## config.mk

```make
export PLATFORM = ihp-sg13g2
export DESIGN_NAME = led_vu_meter
export DESIGN_NICKNAME = d
export VERILOG_FILES = /design/src/rtl/led_meter_pkg.sv /design/src/rtl/lvl_quant.sv /design/src/rtl/led_vu_meter.sv
export SDC_FILE = /design/constraint.sdc
export NUM_CORES = 1
export LEC_CHECK = 0
export BUFFER_PORTS_ARGS = -buffer_cell sg13g2_buf_2
export CORE_MARGIN = 20
export CORE_UTILIZATION = 40
export DETAILED_ROUTE_END_ITERATION = 7
export GPL_TIMING_DRIVEN = 1
export HOLD_SLACK_MARGIN = 0.06
export RECOVER_POWER = 50
export SYNTH_ARGS = -nofsm -noshare
export SYNTH_HDL_FRONTEND = slang
export SYNTH_SLANG_ARGS = --single-unit
```

## constraint.sdc

```tcl
create_clock -name clk -period 2 [get_ports clk]
set_input_delay 0.3 -clock clk [delete_from_list [all_inputs] [get_ports clk]]
set_output_delay 0.3 -clock clk [all_outputs]
set_load 0.01 [all_outputs]
```

## src/rtl/led_meter_pkg.sv

```systemverilog
// Shared constants, peak-marker states and LED decode helpers
// for the LED VU meter.
package led_meter_pkg;

  localparam int unsigned NLED = 8;

  localparam logic [15:0] THRESH [0:NLED-1] = '{
    16'h0040, 16'h0080, 16'h0100, 16'h0200,
    16'h0400, 16'h0800, 16'h1000, 16'h2000
  };

  localparam logic [15:0] CLIP_THR = 16'h7000;

  typedef enum logic [1:0] {
    PK_IDLE,
    PK_HOLD,
    PK_FALL
  } pk_st_t;

  function automatic logic [NLED-1:0] therm(
    input logic [3:0] n
  );
    logic [NLED-1:0] t;
    t = '0;
    for (int i = 0; i < NLED; i++)
      t[i] = (4'(i) < n);
    return t;
  endfunction

  function automatic logic [NLED-1:0] onehot(
    input logic [3:0] n
  );
    logic [NLED-1:0] t;
    t = '0;
    for (int i = 0; i < NLED; i++)
      t[i] = (4'(i + 1) == n);
    return t;
  endfunction

endpackage

```

## src/rtl/lvl_quant.sv

```systemverilog
// Magnitude to bar-length encoder: counts the thresholds
// the input level reaches (0..8).
module lvl_quant
  import led_meter_pkg::*;
(
  input  logic [15:0] lvl,
  output logic [3:0]  cnt
);

  always_comb begin
    cnt = '0;
    for (int i = 0; i < NLED; i++)
      if (lvl >= THRESH[i])
        cnt = cnt + 4'd1;
  end

endmodule

```

## src/rtl/led_vu_meter.sv

```systemverilog
// LED bar-graph level meter with fast attack, stepped release,
// peak-hold marker and overload flag.
module led_vu_meter
  import led_meter_pkg::*;
#(
  parameter int unsigned DECAY_CYC = 3_125_000,
  parameter int unsigned HOLD_CYC  = 50_000_000
) (
  input  logic        clk,
  input  logic        rst,
  input  logic        lvl_vld,
  input  logic [15:0] lvl,
  output logic [7:0]  led,
  output logic [7:0]  pk_led,
  output logic        ovr
);

  localparam int unsigned DW =
    (DECAY_CYC > 1) ? $clog2(DECAY_CYC) : 1;
  localparam int unsigned HW =
    (HOLD_CYC > 1) ? $clog2(HOLD_CYC) : 1;
  localparam logic [DW-1:0] D_END = DW'(DECAY_CYC - 1);
  localparam logic [HW-1:0] H_END = HW'(HOLD_CYC - 1);

  logic [3:0]    q;
  logic [3:0]    tgt, tgt_nxt;
  logic [3:0]    bar_cnt, bar_nxt;
  logic [DW-1:0] dcnt, dcnt_nxt;

  logic [3:0]    pk_pos, pk_nxt;
  logic [HW-1:0] hcnt, hcnt_nxt;
  logic [DW-1:0] pcnt, pcnt_nxt;
  pk_st_t        st, st_nxt;

  logic [HW-1:0] ocnt;
  logic          clip;

  lvl_quant u_quant (
    .lvl (lvl),
    .cnt (q)
  );

  assign clip = lvl_vld && (lvl >= CLIP_THR);

  // attack beats a coincident release step
  always_comb begin
    tgt_nxt  = tgt;
    bar_nxt  = bar_cnt;
    dcnt_nxt = dcnt;
    if (lvl_vld)
      tgt_nxt = q;
    if (lvl_vld && (q >= bar_cnt)) begin
      bar_nxt  = q;
      dcnt_nxt = '0;
    end else if (bar_cnt > tgt) begin
      if (dcnt == D_END) begin
        bar_nxt  = bar_cnt - 4'd1;
        dcnt_nxt = '0;
      end else begin
        dcnt_nxt = dcnt + DW'(1);
      end
    end else begin
      dcnt_nxt = '0;
    end
  end

  always_comb begin
    st_nxt   = st;
    pk_nxt   = pk_pos;
    hcnt_nxt = hcnt;
    pcnt_nxt = '0;
    if (bar_nxt > pk_pos) begin
      pk_nxt   = bar_nxt;
      hcnt_nxt = '0;
      st_nxt   = PK_HOLD;
    end else begin
      unique case (st)
        PK_IDLE: ;
        PK_HOLD: begin
          if (hcnt == H_END)
            st_nxt = PK_FALL;
          else
            hcnt_nxt = hcnt + HW'(1);
        end
        PK_FALL: begin
          if ((pk_pos == bar_cnt) || (pk_pos == 4'd0))
            st_nxt = PK_IDLE;
          else if (pcnt == D_END)
            pk_nxt = pk_pos - 4'd1;
          else
            pcnt_nxt = pcnt + DW'(1);
        end
        default: st_nxt = PK_IDLE;
      endcase
    end
  end

  always_ff @(posedge clk) begin
    if (rst) begin
      tgt     <= '0;
      bar_cnt <= '0;
      dcnt    <= '0;
      pk_pos  <= '0;
      hcnt    <= '0;
      pcnt    <= '0;
      st      <= PK_IDLE;
    end else begin
      tgt     <= tgt_nxt;
      bar_cnt <= bar_nxt;
      dcnt    <= dcnt_nxt;
      pk_pos  <= pk_nxt;
      hcnt    <= hcnt_nxt;
      pcnt    <= pcnt_nxt;
      st      <= st_nxt;
    end
  end

  always_ff @(posedge clk) begin
    if (rst) begin
      ovr  <= 1'b0;
      ocnt <= '0;
    end else if (clip) begin
      ovr  <= 1'b1;
      ocnt <= '0;
    end else if (ovr) begin
      if (ocnt == H_END)
        ovr <= 1'b0;
      else
        ocnt <= ocnt + HW'(1);
    end
  end

  assign led    = therm(bar_cnt);
  assign pk_led = onehot(pk_pos);

endmodule

```

## ihp-sg13g2_excerpts/config.mk

```make
# Excerpt of ihp-sg13g2/config.mk
# The design's config.mk overrides what is set with ?=.
export DONT_USE_CELLS += \
sg13g2_lgcp_1 \
sg13g2_sighold \
sg13g2_slgcp_1 \
sg13g2_dfrbp_2
export IO_PLACER_V ?= Metal2
export IO_PLACER_H ?= Metal3
export CORE_MARGIN ?= 17.5
export PLACE_DENSITY ?= 0.65
export MIN_ROUTING_LAYER    ?= Metal2
export MAX_ROUTING_LAYER    ?= Metal5
```

## ihp-sg13g2_excerpts/tech.lef

```lef
# Excerpt of ihp-sg13g2/lef/sg13g2_tech.lef
LAYER Metal1
  TYPE ROUTING ;
  DIRECTION HORIZONTAL ;
  PITCH 0.42 ;
  WIDTH 0.16 ;
END Metal1
LAYER Metal2
  TYPE ROUTING ;
  DIRECTION VERTICAL ;
  PITCH 0.48 ;
  WIDTH 0.20 ;
END Metal2
LAYER Metal3
  TYPE ROUTING ;
  DIRECTION HORIZONTAL ;
  PITCH 0.42 ;
  WIDTH 0.20 ;
END Metal3
LAYER Metal4
  TYPE ROUTING ;
  DIRECTION VERTICAL ;
  PITCH 0.48 ;
  WIDTH 0.20 ;
END Metal4
LAYER Metal5
  TYPE ROUTING ;
  DIRECTION HORIZONTAL ;
  PITCH 0.42 ;
  WIDTH 0.20 ;
END Metal5
# Excerpt of ihp-sg13g2/lef/sg13g2_stdcell.lef
SITE CoreSite
  CLASS CORE ;
  SIZE 0.48 BY 3.78 ;
END CoreSite
```

## ihp-sg13g2_excerpts/setRC.tcl

```tcl
# Excerpt of ihp-sg13g2/setRC.tcl
# kohm/um and pF/um, for estimates until the routed wires are extracted.
set_layer_rc -layer Metal2 -resistance 2.53519E-03 -capacitance 1.69121E-04
set_layer_rc -layer Metal3 -resistance 1.54329E-03 -capacitance 1.82832E-04
set_layer_rc -layer Metal4 -resistance 6.31424E-04 -capacitance 1.66454E-04
set_layer_rc -layer Metal5 -resistance 6.84051E-04 -capacitance 8.57431E-05
set_wire_rc -signal -resistance 2.07259E-03 -capacitance 1.73072E-04
set_wire_rc -clock -resistance 2.48603E-03 -capacitance 1.44812E-04
```

## ihp-sg13g2_excerpts/cells.lib

```liberty
/* An excerpt, not the whole library; the values are those that the flow read. Cells: for some kinds
   of gate, the type with the most total area after synthesis. Some cells of the worst setup path
   after synthesis are included. Delay tables are given for some arcs of that path. Where several
   tables fit an arc's edges, the slowest sets its delay; tables that set no delay on this path are
   left out. Further tables are examples, with their first few index points only. Everything else is
   left out. */
/* ihp-sg13g2/lib/sg13g2_stdcell_typ_1p20V_25C.lib */
library (sg13g2_stdcell_typ_1p20V_25C) {
  delay_model : table_lookup;
  capacitive_load_unit (1,pf);
  leakage_power_unit : "1pW";
  time_unit : "1ns";
  voltage_unit : "1V";
  nom_temperature : 25;
  nom_voltage : 1.2;
  operating_conditions (sg13g2_stdcell_typ_1p20V_25C) {
    process : 1;
    temperature : 25;
    voltage : 1.2;
  }
  power_lut_template (POWER_7x7ds1) {
    variable_1 : input_transition_time;
    variable_2 : total_output_net_capacitance;
  }
  lu_table_template (TIMING_DELAY_7x7ds1) {
    variable_1 : input_net_transition;
    variable_2 : total_output_net_capacitance;
  }
  power_lut_template (passive_POWER_7x1ds1) {
    variable_1 : input_transition_time;
  }
  cell (sg13g2_a21o_2) {
    area : 14.5152;
    pin (X) {
      direction : "output";
      function : "((A1*A2)+B1)";
      max_capacitance : 0.6;
      timing () {
        related_pin : "A2";
        timing_sense : positive_unate;
        timing_type : combinational;
        when : "!B1";
        cell_rise (TIMING_DELAY_7x7ds1) {
          index_1 ("0.0186, 0.0966, 0.174, 0.3294, 0.6408, 1.263, 2.5074");
          index_2 ("0.001, 0.0468, 0.078, 0.1296, 0.216, 0.36, 0.6");
          values ( \
            "0.0900747, 0.167416, 0.211549, 0.283616, 0.403707, 0.603208, 0.934935", \
            "0.124156, 0.202096, 0.246234, 0.318293, 0.438209, 0.637695, 0.969691", \
            "0.149722, 0.229063, 0.273381, 0.345436, 0.465369, 0.66495, 0.996824", \
            "0.188454, 0.271042, 0.315094, 0.387195, 0.507055, 0.706463, 1.0386", \
            "0.245533, 0.334261, 0.378575, 0.450272, 0.570085, 0.769418, 1.10161", \
            "0.321702, 0.424072, 0.469333, 0.54099, 0.65999, 0.859163, 1.19016", \
            "0.418851, 0.542019, 0.590278, 0.66265, 0.783008, 0.982274, 1.31298" \
          );
        }
      }
    }
    pin (A1) {
      direction : "input";
      capacitance : 0.00289873;
    }
    pin (A2) {
      direction : "input";
      capacitance : 0.00289238;
    }
    pin (B1) {
      direction : "input";
      capacitance : 0.00274853;
    }
  }
  cell (sg13g2_buf_16) {
    area : 45.36;
    pin (X) {
      direction : "output";
      function : "A";
      max_capacitance : 4.8;
      timing () {
        related_pin : "A";
        timing_sense : positive_unate;
        timing_type : combinational;
        cell_rise (TIMING_DELAY_7x7ds1) {
          index_1 ("0.0186, 0.0966, 0.174, 0.3294, 0.6408, 1.263, 2.5074");
          index_2 ("0.001, 0.3744, 0.624, 1.0368, 1.728, 2.88, 4.8");
          values ( \
            "0.0559696, 0.129942, 0.174003, 0.246122, 0.366899, 0.567565, 0.901839", \
            "0.09361, 0.168776, 0.212744, 0.284899, 0.405533, 0.606663, 0.940961", \
            "0.118026, 0.195208, 0.238981, 0.311206, 0.431669, 0.632459, 0.966917", \
            "0.153532, 0.234971, 0.278392, 0.350112, 0.470125, 0.670778, 1.00496", \
            "0.20233, 0.294003, 0.336776, 0.408536, 0.527923, 0.72739, 1.06152", \
            "0.267844, 0.375442, 0.419163, 0.490642, 0.60992, 0.808407, 1.14129", \
            "0.357741, 0.487835, 0.534002, 0.609052, 0.728364, 0.926306, 1.25873" \
          );
        }
      }
    }
    pin (A) {
      direction : "input";
      capacitance : 0.0170499;
    }
  }
  cell (sg13g2_dfrbpq_1) {
    area : 48.9888;
    cell_leakage_power : 510.516;
    pin (Q) {
      direction : "output";
      function : "IQ";
      max_capacitance : 0.3;
    }
    pin (CLK) {
      direction : "input";
      capacitance : 0.00276968;
      internal_power () {
        rise_power (passive_POWER_7x1ds1) {
          index_1 ("0.0186, 0.0966, 0.174");
          values ( \
            "0.0110468, 0.0106605, 0.0106869" \
          );
        }
      }
    }
    pin (D) {
      direction : "input";
      capacitance : 0.00141962;
    }
    pin (RESET_B) {
      direction : "input";
      capacitance : 0.00508666;
    }
    ff (IQ,IQN) {
      clear : "RESET_B'";
      clocked_on : "CLK";
      next_state : "D";
    }
  }
  cell (sg13g2_nand4_1) {
    area : 10.8864;
    pin (Y) {
      direction : "output";
      function : "!(A*B*C*D)";
      max_capacitance : 0.3;
      timing () {
        related_pin : "A";
        timing_sense : negative_unate;
        timing_type : combinational;
        cell_rise (TIMING_DELAY_7x7ds1) {
          index_1 ("0.0186, 0.0966, 0.174, 0.3294, 0.6408, 1.263, 2.5074");
          index_2 ("0.001, 0.0234, 0.039, 0.0648, 0.108, 0.18, 0.3");
          values ( \
            "0.0272544, 0.0907524, 0.133989, 0.205571, 0.324984, 0.524647, 0.856507", \
            "0.0525253, 0.133998, 0.17854, 0.250373, 0.369852, 0.569288, 0.901467", \
            "0.0650716, 0.168484, 0.217994, 0.292364, 0.412489, 0.611684, 0.943915", \
            "0.0814472, 0.222153, 0.284059, 0.370227, 0.497999, 0.699821, 1.03207", \
            "0.0997191, 0.299722, 0.383367, 0.49595, 0.649433, 0.870393, 1.21101", \
            "0.115788, 0.398111, 0.518628, 0.67223, 0.877459, 1.15124, 1.53689", \
            "0.120122, 0.51377, 0.687656, 0.911749, 1.19725, 1.56992, 2.06166" \
          );
        }
      }
    }
    pin (A) {
      direction : "input";
      capacitance : 0.00287103;
    }
    pin (B) {
      direction : "input";
      capacitance : 0.00301034;
    }
    pin (C) {
      direction : "input";
      capacitance : 0.00302907;
    }
    pin (D) {
      direction : "input";
      capacitance : 0.00299934;
    }
  }
  cell (sg13g2_nor2_1) {
    area : 7.2576;
    cell_leakage_power : 82.9235;
    pin (Y) {
      direction : "output";
      function : "!(A+B)";
      max_capacitance : 0.3;
    }
    pin (A) {
      direction : "input";
      capacitance : 0.00304068;
    }
    pin (B) {
      direction : "input";
      capacitance : 0.00291906;
    }
  }
  cell (sg13g2_xor2_1) {
    area : 14.5152;
    cell_leakage_power : 184.817;
    pin (X) {
      direction : "output";
      function : "(A^B)";
      max_capacitance : 0.3;
      internal_power () {
        related_pin : "B";
        rise_power (POWER_7x7ds1) {
          index_1 ("0.0186, 0.0966, 0.174");
          index_2 ("0.001, 0.0234, 0.039");
          values ( \
            "0.00742155, 0.00698425, 0.00675817", \
            "0.00669373, 0.00663575, 0.00648968", \
            "0.00653117, 0.00655329, 0.00644609" \
          );
        }
      }
    }
    pin (A) {
      direction : "input";
      capacitance : 0.00574527;
    }
    pin (B) {
      direction : "input";
      capacitance : 0.00513561;
    }
  }
}
```

Use of the excerpt's cells after synthesis
cells by type
  library cell                   number  area (um2)
  dfrbpq_1                       111     5437.8
  xor2_1                         59      856.4
  nor2_1                         91      660.4
  nand4_1                        26      283.0
  buf_16                         4       181.4
  a21o_2                         2       29.0
  types not in the excerpt (35)  403     4178.3
  all cells                      696     11626.4

Cell delays on the worst setup path before layout
No wires, ideal clock.

start of the path
  kind = input to register
  input arrival = 0.3000 ns

arcs
  library cell  arc    transitions  input transition (ns)  fanout  output load (pF)  arc delay (ns)  output arrival (ns)
  buf_8         A->X   fall->fall   0.0000                 6       0.0196            0.0607          0.3607
  nor4_2        B->Y   fall->rise   0.0223                 6       0.0176            0.2072          0.5678
  o21ai_1       A2->Y  rise->fall   0.2064                 1       0.0030            0.0897          0.6575
  a221oi_1      A2->Y  fall->rise   0.0524                 2       0.0091            0.2041          0.8616
  a21o_2        A2->X  rise->rise   0.1821                 2       0.0092            0.1660          1.0276
  o21ai_1       A1->Y  rise->fall   0.0402                 5       0.0171            0.1239          1.1514
  and3_1        B->X   fall->fall   0.1180                 1       0.0036            0.1159          1.2674
  buf_4         A->X   fall->fall   0.0260                 6       0.0176            0.0775          1.3449
  a21o_2        B1->X  fall->fall   0.0287                 3       0.0084            0.1327          1.4776
  nand4_1       A->Y   fall->rise   0.0391                 1       0.0039            0.0426          1.5202
  buf_4         A->X   rise->rise   0.0502                 4       0.0407            0.1204          1.6406
  buf_16        A->X   rise->rise   0.0577                 10      0.0576            0.0862          1.7267
  nor2_2        A->Y   rise->fall   0.0299                 1       0.0014            0.0279          1.7546

end of the path
  arrival = 1.7546 ns
  data required time = 1.8809 ns
  setup slack = 0.1263 ns

==> qor.yml <==
grt_pass1_vias: 4991
fill_cells: 1657
grt_overflow: 0
cts.htree.levels: 4
start_util: 0.411
worstPathArrival_ns: 2.06
drive_above_1_share: 0.143
clk_latency_ns: 0.30
final_util: 0.487
io_buffer_count: 29
core_um2: 28300
hold_class: "input port to flop"
seq_area_frac_synth: 0.468
fin_nets: 931
worstSetupPathType: "flop to flop"
grt.total_usage: 0.0537
layout_min_cycle_time_ns: 1.88
fin_crit_sh: 0.940
numClockSinks: 111
drv_fanout: 1
comb_power_share: 0.080
dpl.hpwl_mm: 13.6
yosys.area.top_type_share: 0.468
area_growth_pct: 18.5
cp_max_fo: 6
die_w_um: 210
finalHoldViolations: 0
grt_pass1_wl_mm: 28.6
n_tap_cell: 0
p_sw_frac: 0.171
finalClockSkew_ns: 0.00607
pwr-share-seq: 0.578
clk_pin_slew_ns: 0.03
p_int_uw: 4420
worst_pin_slew_ns: 0.280
synthDistinctLibCells: 41
final_area_um2: 13800
synth_most_common_cell: "dfrbpq_1"
yosysTopAreaCell: "dfrbpq_1"
wl_per_cell_um: 19.5
end_kind: "flop"
drv_cap: 0
cts_buffers: 17
p_switching_uw: 911
cts_root_buf: "buf_8"
power.density_nw_per_um2: 387
synth_ff_type: "dfrbpq_1"
yosys_warnings: 1
peakVddDrop_uv: 7720
clock_path_buffers: 2
fmax_ghz: 0.532
synth_common_cells: "111 x dfrbpq_1, 91 x nor2_1, 60 x nand2_1, 59 x xor2_1, 43 x xnor2_1"
instances_no_fill: 911
leakage_uw: 0.964
dr.pass1.iters: 4
place_congestion: 0.480
antenna_cells: 0
synth_area_leaders: "dfrbpq_1 47%, xor2_1 7.4%, nor2_1 5.7%"
place_area_um2: 12800
dieHeight_um: 210
routed_wl_mm: 17.8
p_clk_frac: 0.342
finalSetupViolations: 0
pin_count: 36
power_uw: 5330
violations: "fanout limit"
avgSynthCellArea_um2: 16.7
startpoint_type: "flop"
synthCells: 696
slew_violations: 0
vias_per_cell: 5.41
outcome: "finished, violations left"
dieArea_um2: 44300
cts_tree: "done"
routed-via-count: 4929
ys_seq_elements: 111
antenna_found_initial: 0
num_rows: 44
grt_max_degree: 17
drc: 0
ant_nets: 0
crit_required_ns: 2.18
first_iter_violations: 239
placed_cells: 881
slew_headroom: 0.889
synth_area_um2: 11600
## what timing repair did
item | 4_1_cts | 5_1_grt
hold buffers | 0 | 0
cloned | 0 | 0
gates resized for setup | 0 | 15
setup endpoints to repair | 25 | 32
setup buffers | 1 | 12
pin swaps | 1 | 14
## registers in the layout (all words and copies together) (netlist names)
signal	count
tgt	4
hcnt	26
ovr	1
ocnt	26
bar_cnt	4
st	2
dcnt	22
pcnt	22
pk_pos	4
## cell usage in the layout, fill, tap and decap left out, drive strengths merged
cell type,Yosys,routed
dfrbpq,111,111
and3,14,14
nor2b,12,12
o21ai,15,15
nand2,60,60
nand4,26,26
xor2,59,59
a21oi,24,24
inv,27,28
a22oi,7,7
nor2,133,133
or2,6,6
and2,10,10
nand2b,9,9
nor4,13,13
a221oi,4,4
a21o,9,9
xnor2,43,43
or3,3,3
and4,13,13
buf,35,139
tiehi,1,111
nor3,19,19
or4,6,6
nand3,37,37
## worst max-delay path: stages (launching register included)
cell	delay (ns)
dfrbpq_1	0.20
buf_2	0.11
buf_2	0.09
inv_1	0.08
nand2_1	0.08
a22oi_1	0.13
a21o_1	0.13
nand3_1	0.22
and3_1	0.16
a21o_2	0.14
buf_1	0.08
nand4_1	0.05
buf_4	0.14
buf_8	0.10
nor2_2	0.03
## final timing paths
kind | from | end | slack, ns | depth (start not counted)
setup / recovery | bar_cnt[2]$_SDFF_PP0_ | pcnt[14]$_SDFF_PP0_ | 0.12 | 14
hold / removal | rst | pk_pos[3]$_SDFFE_PP0P_ | 0.18 | 2
setup reg to reg | bar_cnt[2]$_SDFF_PP0_ | pcnt[14]$_SDFF_PP0_ | 0.12 | 14
hold reg to reg | pcnt[0]$_SDFF_PP0_ | pcnt[0]$_SDFF_PP0_ | 0.29 | 1
## area by class of cell
type	count	area [µm²]	share of cell area
repair buffers	122	1110	0.0803
tie cells	111	806	0.0585
multi-input cells	522	5520	0.401
flip-flops and latches	111	5440	0.395
clock inverters	1	5.44	0.000395
clock buffers	17	749	0.0544
inverters	27	151	0.0109
## per-layer routing
layer	vias to the layer above	track usage	routed length, µm	part of all wire
Metal2	2094	0.135	9820	0.55
Metal4	4	0.000696	557	0.031
Metal5	-	0	18	0.0010
Metal3	85	0.0846	7400	0.42
Metal1	2746	-	-	-
## stage by stage
stage / setup WS [ns] / hold WS, ns / setup TNS [ns]
after detailed placement: -0.109 / 0.287 / -2.36
after global routing: -0.0288 / 0.165 / -0.443
after global placement: -0.0754 / 0.287 / -1.80
after CTS: 0.0289 / 0.169 / 0
final: 0.121 / 0.183 / 0
after floorplan: 0.126 / 0.273 / 0
## cell families after synthesis
kind of cell	count (synthesis)	share of synthesized area
DFF	111	0.468
buffers and inverters	62	0.0602
xor gates and xnor gates	102	0.127
other	1	0.000624
AOI/OAI and AO/OA	59	0.0530
and+or+nand+nor	361	0.291
## power groups by stage
stage | Clock, µW | Sequential [µW] | Combinational (µW)
after global routing | 1940 | 3080 | 479
final | 1820 | 3080 | 428
after detailed placement | 0 | 3110 | 416
after floorplan | 0 | 3090 | 319
after global placement | 0 | 3110 | 414
after CTS | 1870 | 3080 | 421
(Power assumes the default switching activity.)
